File: src/rtl/serializer.sv
// LSB-first parallel-to-serial frame transmitter with IDLE/SHIFT/DONE control.
// Define SERIALIZER_CRC7_EN to append a CRC7 (x^7+x^3+1) trailer in a CRC state.
module serializer #(
    parameter int BITS         = 136,
    parameter int BITS_COUNTER = 8
) (
    input  logic                    clk,
    input  logic                    reset,
    input  logic                    enable,
    input  logic                    start,
    input  logic [BITS_COUNTER-1:0] framesize,
    input  logic [BITS-1:0]         in,
    output logic                    out,
    output logic                    out_en,
    output logic                    busy,
    output logic                    complete
);

`ifdef SERIALIZER_CRC7_EN
    typedef enum logic [1:0] {IDLE, SHIFT, CRC, DONE} state_t;
`else
    typedef enum logic [1:0] {IDLE, SHIFT, DONE} state_t;
`endif

    state_t                  state_q;
    logic [BITS_COUNTER-1:0] cnt_q;
    logic [BITS_COUNTER-1:0] size_q;
    logic [BITS_COUNTER-1:0] size_d;
    logic [BITS-1:0]         sh_q;
    logic                    out_q;
    logic                    out_en_q;
    logic                    busy_q;
    logic                    complete_q;
    logic                    last_bit;
`ifdef SERIALIZER_CRC7_EN
    logic [6:0]              crc_q;

    function automatic logic [6:0] crc_step(input logic [6:0] crc, input logic din);
        logic fb;
        fb = din ^ crc[6];
        return {crc[5:0], 1'b0} ^ (fb ? 7'h09 : 7'h00);
    endfunction
`endif

    function automatic logic [BITS_COUNTER-1:0] clamp_size(input logic [BITS_COUNTER-1:0] fs);
        if (int'(fs) > BITS)
            return BITS_COUNTER'(BITS);
        return fs;
    endfunction

    assign size_d   = clamp_size(framesize);
    assign last_bit = ((cnt_q + BITS_COUNTER'(1)) == size_q);

    always_ff @(posedge clk) begin
        if (!reset) begin
            state_q    <= IDLE;
            cnt_q      <= '0;
            out_q      <= 1'b1;
            out_en_q   <= 1'b0;
            busy_q     <= 1'b0;
            complete_q <= 1'b0;
`ifdef SERIALIZER_CRC7_EN
            crc_q      <= '0;
`endif
        end else if (enable) begin
            case (state_q)
                IDLE: begin
                    complete_q <= 1'b0;
                    if (start) begin
                        size_q <= size_d;
                        sh_q   <= in >> 1;
                        cnt_q  <= '0;
`ifdef SERIALIZER_CRC7_EN
                        crc_q  <= (size_d != '0) ? crc_step(7'h00, in[0]) : 7'h00;
`endif
                        if (size_d == '0) begin
                            state_q    <= DONE;
                            complete_q <= 1'b1;
                            out_q      <= 1'b1;
                            out_en_q   <= 1'b0;
                            busy_q     <= 1'b0;
                        end else begin
                            state_q  <= SHIFT;
                            out_q    <= in[0];
                            out_en_q <= 1'b1;
                            busy_q   <= 1'b1;
                        end
                    end
                end
                SHIFT: begin
                    if (last_bit) begin
`ifdef SERIALIZER_CRC7_EN
                        // crc_q already covers every payload bit; stream it MSB first
                        state_q <= CRC;
                        cnt_q   <= '0;
                        out_q   <= crc_q[6];
                        crc_q   <= {crc_q[5:0], 1'b0};
`else
                        state_q    <= DONE;
                        out_q      <= 1'b1;
                        out_en_q   <= 1'b0;
                        busy_q     <= 1'b0;
                        complete_q <= 1'b1;
`endif
                    end else begin
                        cnt_q <= cnt_q + BITS_COUNTER'(1);
                        out_q <= sh_q[0];
                        sh_q  <= sh_q >> 1;
`ifdef SERIALIZER_CRC7_EN
                        crc_q <= crc_step(crc_q, sh_q[0]);
`endif
                    end
                end
`ifdef SERIALIZER_CRC7_EN
                CRC: begin
                    if (cnt_q == BITS_COUNTER'(6)) begin
                        state_q    <= DONE;
                        out_q      <= 1'b1;
                        out_en_q   <= 1'b0;
                        busy_q     <= 1'b0;
                        complete_q <= 1'b1;
                    end else begin
                        cnt_q <= cnt_q + BITS_COUNTER'(1);
                        out_q <= crc_q[6];
                        crc_q <= {crc_q[5:0], 1'b0};
                    end
                end
`endif
                DONE: begin
                    state_q    <= IDLE;
                    complete_q <= 1'b0;
                    out_q      <= 1'b1;
                    out_en_q   <= 1'b0;
                    busy_q     <= 1'b0;
                end
                default: begin
                    state_q    <= IDLE;
                    out_q      <= 1'b1;
                    out_en_q   <= 1'b0;
                    busy_q     <= 1'b0;
                    complete_q <= 1'b0;
                end
            endcase
        end
    end

    assign out      = out_q;
    assign out_en   = out_en_q;
    assign busy     = busy_q;
    assign complete = complete_q;

endmodule

File: config.mk
export PLATFORM = asap7
export DESIGN_NAME = serializer
export DESIGN_NICKNAME = d
export VERILOG_FILES = /design/src/rtl/serializer.sv
export SDC_FILE = /design/constraint.sdc
export NUM_CORES = 1
export LEC_CHECK = 0
export BUFFER_PORTS_ARGS = -buffer_cell BUFx4_ASAP7_75t_R
export CORE_MARGIN = 1.5
export CORE_UTILIZATION = 49
export CORNER = TC
export CTS_CLUSTER_SIZE = 20
export DETAILED_ROUTE_END_ITERATION = 7
export GPL_ROUTABILITY_DRIVEN = 0
export PLACE_DENSITY = 0.72
export SLEW_MARGIN = 10
export SYNTH_ARGS = -nofsm -noshare
export SYNTH_HDL_FRONTEND = slang
export SYNTH_SLANG_ARGS = --single-unit
File: constraint.sdc
# times in ps, capacitances in fF
create_clock -name clk -period 1140 [get_ports clk]
set_input_delay 228 -clock clk [delete_from_list [all_inputs] [get_ports clk]]
set_output_delay 228 -clock clk [all_outputs]
set_load 5 [all_outputs]
Word-level counts from Yosys, hierarchy flattened --
Index checks and enable logic that the tools add are counted.
Cells by class: add/sub/neg operators 1, bitwise gates (word level) 0, eq/ne operators 5, divide/modulo/power cells 0, muxes and demuxes 25, order comparisons 1, shift-type cells 0, reduce and logical (&&, ||, !) cells 9, multiply operators 0
Operators with widths (number):
- 136-bit 2-to-1 mux | 2
- 136-bit case mux with 2 select lines | 1
- 8-bit 2-to-1 mux | 4
- 8-bit case mux with 2 select lines | 1
- 1-bit 2-to-1 mux | 10
- 8-bit by 1-bit adder with 8-bit output, second input constant | 1
- 8-bit equality test | 1
- 8-bit > comparator, second input constant | 1
- 8-bit logical NOT | 1
- 4-bit AND reduction | 2
- 2-bit 2-to-1 mux | 3
- 2-bit inequality test, second input constant | 3
- 1-bit case mux with 2 select lines | 3
- 5-bit AND reduction | 1
- 2-bit case mux with 2 select lines | 1
- 2-bit AND reduction | 2
- 3-bit AND reduction | 1
- 2-bit by 1-bit equality test with 1-bit output, second input constant | 1
- 2-bit logical NOT | 1
- 2-bit nonzero test | 1
Word-level totals: bits in read-only memories 0, RAM bits 0, input bits 148, logic and storage cells 48, bits in registers 157, output and inout port bits 4, memories 0, bits in latches 0

Depth between registers and ports, before layout --
Gate-level depths: netlist of run 1.
depth after elaboration 7, mapped depth 11

Least setup slack after synthesis of run 1 --
Ideal clock, no wire load.
path kind input -> register, from input port enable, to register sh_q[100], setup time 21.6 ps, buffers on the path 4, stages 7, slack 716.1 ps, required time 1118.4 ps, arrival time 402.4 ps, cells stage by stage OA211x2 > BUFx2 > AND2x2 > BUFx3 > BUFx6f > BUFx6f > AOI22x1
Between the ends: cells in the longest elaborated chain, start to end 1
RTL lines:
- start: declaration | line 9 | input logic enable,
- 5-bit AND reduction (no source line)
- end signal: assignment | line 71 | sh_q <= in >> 1;
- end signal: assignment | line 108 | sh_q <= sh_q >> 1;
- end: declaration | line 29 | logic [BITS-1:0] sh_q;
No other way between the ends. A chain may end at the register's enable or synchronous reset.

Final worst setup path of run 1 --
from register cnt_q[1], to register sh_q[10]
Between the ends: cells in the longest elaborated chain, start to end 4
RTL lines:
- start: declaration | line 26 | logic [BITS_COUNTER-1:0] cnt_q;
- start signal: assignment | line 106 | cnt_q <= cnt_q + BITS_COUNTER'(1);
- 8-bit by 1-bit adder with 8-bit output | line 52 | assign last_bit = ((cnt_q + BITS_COUNTER'(1)) == size_q);
- 8-bit equality test | line 52
- 2-bit inequality test (no source line)
- 5-bit AND reduction (no source line)
No other way between the ends.

==> results of run 1 <==
## worst paths after layout
| path | depth (start not counted) | slack, ps | from | end |
|---|---|---|---|---|
| setup / recovery | 7 | 524 | cnt_q[1]$_SDFFE_PN0P_ | sh_q[10]$_DFFE_PP_ |
| hold / removal | 1 | 51 | sh_q[128]$_DFFE_PP_ | sh_q[128]$_DFFE_PP_ |
| setup reg to reg | 7 | 524 | cnt_q[1]$_SDFFE_PN0P_ | sh_q[10]$_DFFE_PP_ |
| hold reg to reg | 1 | 51 | sh_q[128]$_DFFE_PP_ | sh_q[128]$_DFFE_PP_ |
## cell type report
class	instances	area, um^2	area share (%)
inverters	18	0.787	0.600
repair buffers	158	16.2	12.3
flip-flops and latches	155	45.2	34.4
clock buffers	25	5.86	4.46
clock inverters	7	0.860	0.655
well taps	110	3.21	2.44
multi-input cells	512	59.2	45.1
## metrics by stage
step	power [mW]	instance area, um^2	hold WS [ps]	std cells
after floorplan	0.338	112	50.0	771
after global placement	0.357	125	51.0	953
after detailed placement	0.359	125	51.5	953
after CTS	0.534	131	51.5	985
after global routing	0.547	131	52.4	985
final	0.533	131	51.1	985
## worst max-delay path: cells and delay by family (launching register included)
family | cells | cell delay [ps]
and+or+nand+nor | 4 | 282
DFF | 1 | 81
buffers and inverters | 1 | 106
AOI/OAI and AO/OA | 2 | 76
## sequential cells by signal, indices dropped and copies added, names as in the netlist
register	flops
busy	1
cnt_q	8
complete	1
out	1
sh_q	135
size_q	8
state_q	1
## cell usage in the layout, fill, tap and decap left out, types with 8 or more instances in the layout
cell,instances
BUFx4,152
BUFx10,16
DFFHQNx1,155
OA21x2,16
AOI22x1,135
OA211x2,137
NAND2x1,140
INVx1,18
AO21x1,9
AND2x2,8
AND5x1,9
## cells by family after synthesis
kind of cell,count (synthesis),share of synthesized area [%]
simple gates,187,15.3
buf+inv,104,6.93
compound gates,317,36.3
flops,155,40.3
xor+xnor,8,1.16
## synth_stat cells (3+ instances only)
cell	n
AND2x2	8
AND3x1	5
AND5x1	9
AO21x1	9
AO22x1	3
AOI21x1	7
AOI22x1	135
BUFx2	71
BUFx3	4
BUFx4f	5
BUFx6f	6
DFFHQNx1	155
INVx1	18
NAND2x1	140
NOR2x1	7
OA211x2	137
OA21x2	16
OAI21x1	4
OR3x1	7
OR4x1	4
XOR2x2	5
## routing by layer
layer / vias up / global-route usage [%] / part of all wire [%]
M6: 0 / 0 / 0
M1: 3058 / - / -
M7: - / 0 / 0
M4: 100 / 2.46 / 8.0
M3: 405 / 15.7 / 49
M2: 4270 / 18.3 / 38
M5: 0 / 3.02 / 5.0
## power by group
part           total (mW)  internal, mW  switching, mW
clock               0.178         0.112         0.0654
sequential          0.248         0.221         0.0263
combinational       0.107        0.0571         0.0503
==> results.cfg, run 1 <==
[timing]
worst_pin_slew_ps = 276
worst_slew_margin_rel_pct = 13.7
period_share_pct = 54.0
fmax_mhz = 1620
slew_viol_final = 0
rsz0062_at_grt = no
fin_ws_ps = 524
setup_viol = 0
finClkSkew_ps = 5.77
min_period_ps = 616
tns_ps = 0
hold_viol = 0

[worst_setup_path]
crit_fanout = 59
worst_path_max_delay_cell = BUFx3
endpoint_kind = register
cp_slowest_stage_delay_ps = 106
cp_data_arrival_time_ps = 679
critical_path.cell_chain = NOR3x1, OR3x1, AO221x1, OR4x1, AND2x2, BUFx3, AOI22x1
cp.required_ps = 1203
cp-start-kind = register
critPathKind = register to register

[yosys]
avgSynthCellArea_um2 = 0.145
ys_seq_area_share_pct = 40.3
synth_cell_type_count = 33
syn-instance-count = 771
synth_area_um2 = 112
ys_seq_elements = 155
async_flop_share_pct = 0
synthFlopType = DFFHQNx1
synth_nets = 919
yosysWarnings = 1
synth_top_area_share_pct = 40.3
synth_largest_area_cell = DFFHQNx1
synth_area_leaders = DFFHQNx1 40%, AOI22x1 18%, OA211x2 14%

[clock_network]
cts.repair.resized = 0
htreeDepth = 4
worstSkewPairLatency_ps = 84
postCtsSetupBuffers = 0
cts_num_sinks = 155
cts_tree = done
path_clk_slew_ps = 17
cts-root-buf = BUFx4
cts_buffer_depth = 2
postCtsHoldBufs = 0
numCtsBuffers = 17

[final_layout]
antenna_cells = 0
fillers = 1066
drive_above_1_share_pct = 41.1
final_util_pct = 58.7
nNetsFinal = 1010
syn_to_final_growth_pct = 17.1

[power]
peakVddDrop_mv = 1.38
power_per_cell_area_mw_per_mm2 = 4060
leakagePower_nw = 108

[routing]
routed_via_density = 7.95
dr.pass1.iters = 4
wl_per_cell_um = 2.22
ant_nets = 0
wl_m2_um = 829
dr.first_iter.drc_count = 387
finalWirelength_um = 2180
drc = 0
vias = 7833
m3_length_um = 1070
m4_wirelength_um = 174

[place]
dp_hpwl_um = 1460
place.port_buffers = 151
pre_cts_ws_ps = 548

[floorplanning]
dieArea_um2 = 329
die_width_um = 18.1
core_area_um2 = 224
start_util_pct = 50.1
num_io_pins = 152
rows = 55
fp.dieH_um = 18.1

[grt]
grt_max_degree = 135
grt_pass1_wl_um = 3560
overflow = 0
grt_usage_pct = 8.06
grt_pass1_vias = 7454

[outcome]
status = finished clean

[hold_path]
min_path_type = register to register

[job]
cap_violations = 0
Power figures use the tool's default switching activity.
==> run 2: changes to the inputs <==
==> constraint.sdc (replaced) <==
# times in ps, capacitances in fF
create_clock -name clk -period 593 [get_ports clk]
set_input_delay 118.6 -clock clk [delete_from_list [all_inputs] [get_ports clk]]
set_output_delay 118.6 -clock clk [all_outputs]
set_load 5 [all_outputs]
==> run 2 against run 1 <==
  * Worst setup slack got worse by 470 ps
  * Cell area increased by 0.32%
  * Sequential cell count unchanged
  * Utilization is 0.19 points higher
  * Clock-buffer cell count down 3
  * Non-clock buffer count grew 2
  * Combinational power grew 94%
  * Clock skew up 0.15 ps
  * Cell count increased by 0.20%
  * Via count grew 0.27%
  * Fmax grew 15%
  * The flow now finishes with violations (slew limit)
==> results.cfg, run 2 (synthesis gave the netlist of run 1 again) <==
[outcome]
status = finished, violations left
violations = slew limit

[timing]
setup_viol = 0
slew_viol_final = 9
worst_slew_margin_rel_pct = -0.255
worst_pin_slew_ps = 321
fmax_mhz = 1870
hold_viol = 0
period_share_pct = 90.4
rsz0062_at_grt = no
min_period_ps = 536
tns_ps = 0
finClkSkew_ps = 5.92

[power]
p_seq_share_pct = 47.3
clkPwrFrac_pct = 32.0
leakagePower_nw = 110
peakVddDrop_mv = 2.38
power_mw = 1.01
power_per_cell_area_mw_per_mm2 = 7630
p_int_mw = 0.724
swShare_pct = 28.0
p_comb_share_pct = 20.7
netSwitchingPower_mw = 0.281

[worst_setup_path]
endpoint_kind = register
crit_fanout = 58
critPathKind = register to register
cp.required_ps = 665
cp-start-kind = register
cp_data_arrival_time_ps = 608

[clock_network]
cts-root-buf = BUFx4
cts_num_sinks = 155
worstSkewPairLatency_ps = 85
cts.repair.resized = 0
numCtsBuffers = 17
path_clk_slew_ps = 18
cts_tree = done
postCtsSetupBuffers = 0
htreeDepth = 4
cts_buffer_depth = 2
postCtsHoldBufs = 0

[routing]
wl_m2_um = 857
m4_wirelength_um = 173
vias = 7854
dr.first_iter.drc_count = 275
drc = 0
finalWirelength_um = 2200
m3_length_um = 1040
wl_per_cell_um = 2.22
dr.pass1.iters = 4
ant_nets = 0
routed_via_density = 7.96

[grt]
grt_max_degree = 126
grt_pass1_vias = 7452
overflow = 0
grt_pass1_wl_um = 3560
grt_usage_pct = 8.05

[final_layout]
reg.largest.list = sh_q (135), cnt_q (8), size_q (8)
final_util_pct = 58.9
mostFrequentLayoutCell = DFFHQNx1
largest_register_ffs = 135
antenna_cells = 0
final_cell_mix = 155 x DFFHQNx1, 152 x BUFx4, 140 x NAND2x1, 137 x OA211x2, 135 x AOI22x1
drive_above_1_share_pct = 41.3
top_register = sh_q
syn_to_final_growth_pct = 17.4
nNetsFinal = 1012

[floorplanning]
core_area_um2 = 224
die_width_um = 18.1
rows = 55
start_util_pct = 50.1
fp.dieH_um = 18.1
num_io_pins = 152
dieArea_um2 = 329

[hold_path]
min_path_type = register to register

[place]
dp_hpwl_um = 1460
place.port_buffers = 151

[job]
cap_violations = 0
## run 2: cell types whose count changed in the layout (fill, tap and decap cells not counted)
cell / previous run / this run
CKINVDCx6p67: 0 / 1
INVx3: 3 / 1
BUFx10: 16 / 21
BUFx3: 4 / 3
BUFx24: 5 / 4
BUFx4f: 2 / 0
BUFx6f: 3 / 1
CKINVDCx5p33: 1 / 0
INVx5: 2 / 3
INVx6: 1 / 5
## run 2: critical path: stages (launching register included)
cell and delay, ps:
DFFHQNx1 81, NOR3x1 48, OR3x1 37, AO221x1 34
OR4x1 95, NAND3x2 94, BUFx24 54, AOI22x1 25
## run 2: path summary, 6_finish.rpt
check                        startpoint            endpoint  slack, ps  cells after the start
setup / recovery  cnt_q[1]$_SDFFE_PN0P_  sh_q[66]$_DFFE_PP_         57                      7
hold / removal        sh_q[8]$_DFFE_PP_   sh_q[8]$_DFFE_PP_         51                      1
setup reg to reg  cnt_q[1]$_SDFFE_PN0P_  sh_q[66]$_DFFE_PP_         57                      7
hold reg to reg       sh_q[8]$_DFFE_PP_   sh_q[8]$_DFFE_PP_         51                      1
## run 2: area by class of cell
class / count / area [um^2]
sequential: 155 / 45.2
tap: 110 / 3.21
clock buffer: 22 / 4.96
multi-input combinational: 512 / 59.2
inverter: 18 / 0.787
timing repair buffer: 160 / 17.1
fill: 1084 / 92.0
clock inverter: 10 / 1.31
## run 2: metal layers
layer	share of wire, %	GRT usage [%]	vias to the layer above
M1	-	-	3062
M2	39	18.8	4285
M3	47	15.1	397
M4	7.9	2.33	108
M5	5.6	3.34	2
M6	0	0	0
M7	0	0	-
## run 2: power by group through the flow
stage	combinational [mW]	sequential, mW	clock (mW)
finish	0.208	0.476	0.322
global placement	0.202	0.484	0
floorplan	0.170	0.479	0
CTS	0.207	0.476	0.326
global route	0.218	0.479	0.335
detailed placement	0.205	0.486	0
## run 2: per-stage QoR
| step | instance area, um^2 | hold WS, ps | setup WS, ps | instances |
|---|---|---|---|---|
| 3_5_place_dp | 125 | 51.5 | 97.5 | 955 |
| 6_report | 132 | 51.3 | 56.9 | 987 |
| 3_3_place_gp | 125 | 51.0 | 107 | 955 |
| 4_1_cts | 132 | 51.5 | 90.5 | 987 |
| 2_1_floorplan | 112 | 50.0 | 214 | 771 |
| 5_1_grt | 132 | 52.3 | 44.3 | 987 |
==> run 3: changes to the inputs <==
--- a/config.mk
+++ b/config.mk
@@ -6,7 +6,6 @@
 export NUM_CORES = 1
 export LEC_CHECK = 0
 export BUFFER_PORTS_ARGS = -buffer_cell BUFx4_ASAP7_75t_R
-export CORE_MARGIN = 1.5
 export CORE_UTILIZATION = 49
 export CORNER = TC
 export CTS_CLUSTER_SIZE = 20
==> run 3 against run 2 <==
  * Non-clock buffer count up 9
  * Wire length down 3.5%
  * Largest power group unchanged
  * The flow now finishes without violations
  * First-iteration DRC count fell by 21%
  * Cell area grew 0.79%
  * Fmax increased by 4.7%
  * Register-to-register slack improved by 24 ps
  * Combinational power is essentially flat
  * Largest cell class unchanged
==> results.cfg, run 3 (synthesis gave the netlist of run 1 again) <==
[grt]
grt_max_degree = 119
grtUsagem3_pct = 16.8
use_m4_pct = 2.56
busiest_layer = M2
grt_usage_pct = 8.76
grt_pass1_wl_um = 3520
gr-usage-m2_pct = 20.2
overflow = 0
grt_pass1_vias = 7618

[timing]
slew_viol_final = 0
worst_pin_slew_ps = 278
min_period_ps = 512
worst_slew_margin_rel_pct = 13.1
rsz0062_at_grt = no
setup_viol = 0
fmax_mhz = 1950
hold_viol = 0
period_share_pct = 86.4
finClkSkew_ps = 6.20
tns_ps = 0
fin_ws_ps = 80.8

[worst_setup_path]
endpoint_kind = register
cp_slowest_stage_delay_ps = 80
critPathKind = register to register
critical_path.cell_chain = NOR3x1, OR3x1, AO221x1, OR4x1, BUFx3, NAND3x2, BUFx10, AOI22x1
crit_fanout = 31
worst_path_max_delay_cell = DFFHQNx1
r2r_start = cnt_q[1]$_SDFFE_PN0P_
crit_start = cnt_q[1]$_SDFFE_PN0P_
cp.required_ps = 667
r2r_cells = 8
cp_data_arrival_time_ps = 586
cp-start-kind = register

[clock_network]
path_clk_slew_ps = 17
postCtsSetupBuffers = 0
cts_buffer_depth = 2
cts_num_sinks = 155
numCtsBuffers = 17
cts_tree = done
postCtsHoldBufs = 0
cts.repair.resized = 0
worstSkewPairLatency_ps = 85
htreeDepth = 4
cts-root-buf = BUFx4

[place]
place.port_buffers = 151
place_inst = 964
postPlaceCellArea_um2 = 126
dp_hpwl_um = 1450
pre_cts_ws_ps = 105

[floorplanning]
rows = 55
fp.dieH_um = 17.1
core_area_um2 = 224
num_io_pins = 152
die_width_um = 17.1
dieArea_um2 = 293
start_util_pct = 50.1

[job]
cap_violations = 0

[routing]
dr.first_iter.drc_count = 217
wl_per_cell_um = 2.13
ant_nets = 0
drc = 0
finalWirelength_um = 2120
routed_via_density = 7.85
dr.pass1.iters = 4
vias = 7807

[hold_path]
whs_path_depth = 1
hold_start = sh_q[86]$_DFFE_PP_
min_path_type = register to register

[final_layout]
postLayoutCellArea_um2 = 133
antenna_cells = 0
syn_to_final_growth_pct = 18.4
final_cell_mix = 155 x DFFHQNx1, 152 x BUFx4, 140 x NAND2x1, 137 x OA211x2, 135 x AOI22x1
nNetsFinal = 1021
mostFrequentLayoutCell = DFFHQNx1
top_register = sh_q
reg.largest.list = sh_q (135), cnt_q (8), size_q (8)
drive_above_1_share_pct = 41.8
largest_register_ffs = 135
stdcell_count = 995

[power]
peakVddDrop_mv = 2.67
power_per_cell_area_mw_per_mm2 = 7730
power_mw = 1.03
leakagePower_nw = 111

[outcome]
status = finished clean
run 3: changes by cell type in the layout (fill, tap and decap cells not counted):
cell / change
CKINVDCx5p33: +2
BUFx2: -1
BUFx4f: +1
BUFx3: +9
BUFx10: +1
CKINVDCx6p67: -1
BUFx6f: +2
INVx6: -5
run 3: report_power, final:
| group | internal [mW] | switching, mW | total, mW |
|---|---|---|---|
| logic | 0.111 | 0.0967 | 0.208 |
| registers | 0.425 | 0.0507 | 0.476 |
| clock network | 0.215 | 0.127 | 0.342 |
run 3: worst paths after layout:
check                            end  slack, ps
setup / recovery  sh_q[68]$_DFFE_PP_         81
setup reg to reg  sh_q[68]$_DFFE_PP_         81
hold / removal    sh_q[86]$_DFFE_PP_         51
hold reg to reg   sh_q[86]$_DFFE_PP_         51
run 3: worst max-delay path: cells and delay by family, from the launching register on:
kind,cells,cell delay [ps]
AOI/OAI and AO/OA,2,55
buffers and inverters,2,107
DFF,1,80
and+or+nand+nor,4,231
run 3: routing by layer:
layer,routed length [um],up-vias
M7,0,-
M6,0,0
M5,110,0
M4,137,99
M3,1020,356
M2,850,4273
M1,-,3079
run 3: through the flow:
stage          util (%)  hold WS (ps)
2_1_floorplan         -          50.0
3_3_place_gp       56.3          51.1
3_5_place_dp       56.3          51.5
4_1_cts            59.3          51.5
5_1_grt            59.3          52.7
6_report           59.3          51.3
run 3: layout make-up:
type | instances | area [um^2]
multi-input cells | 512 | 59.2
well taps | 110 | 3.21
repair buffers | 169 | 17.5
inverters | 18 | 0.787
clock inverters | 6 | 1.02
fillers | 1065 | 91.0
clock buffers | 25 | 5.85
flip-flops and latches | 155 | 45.2
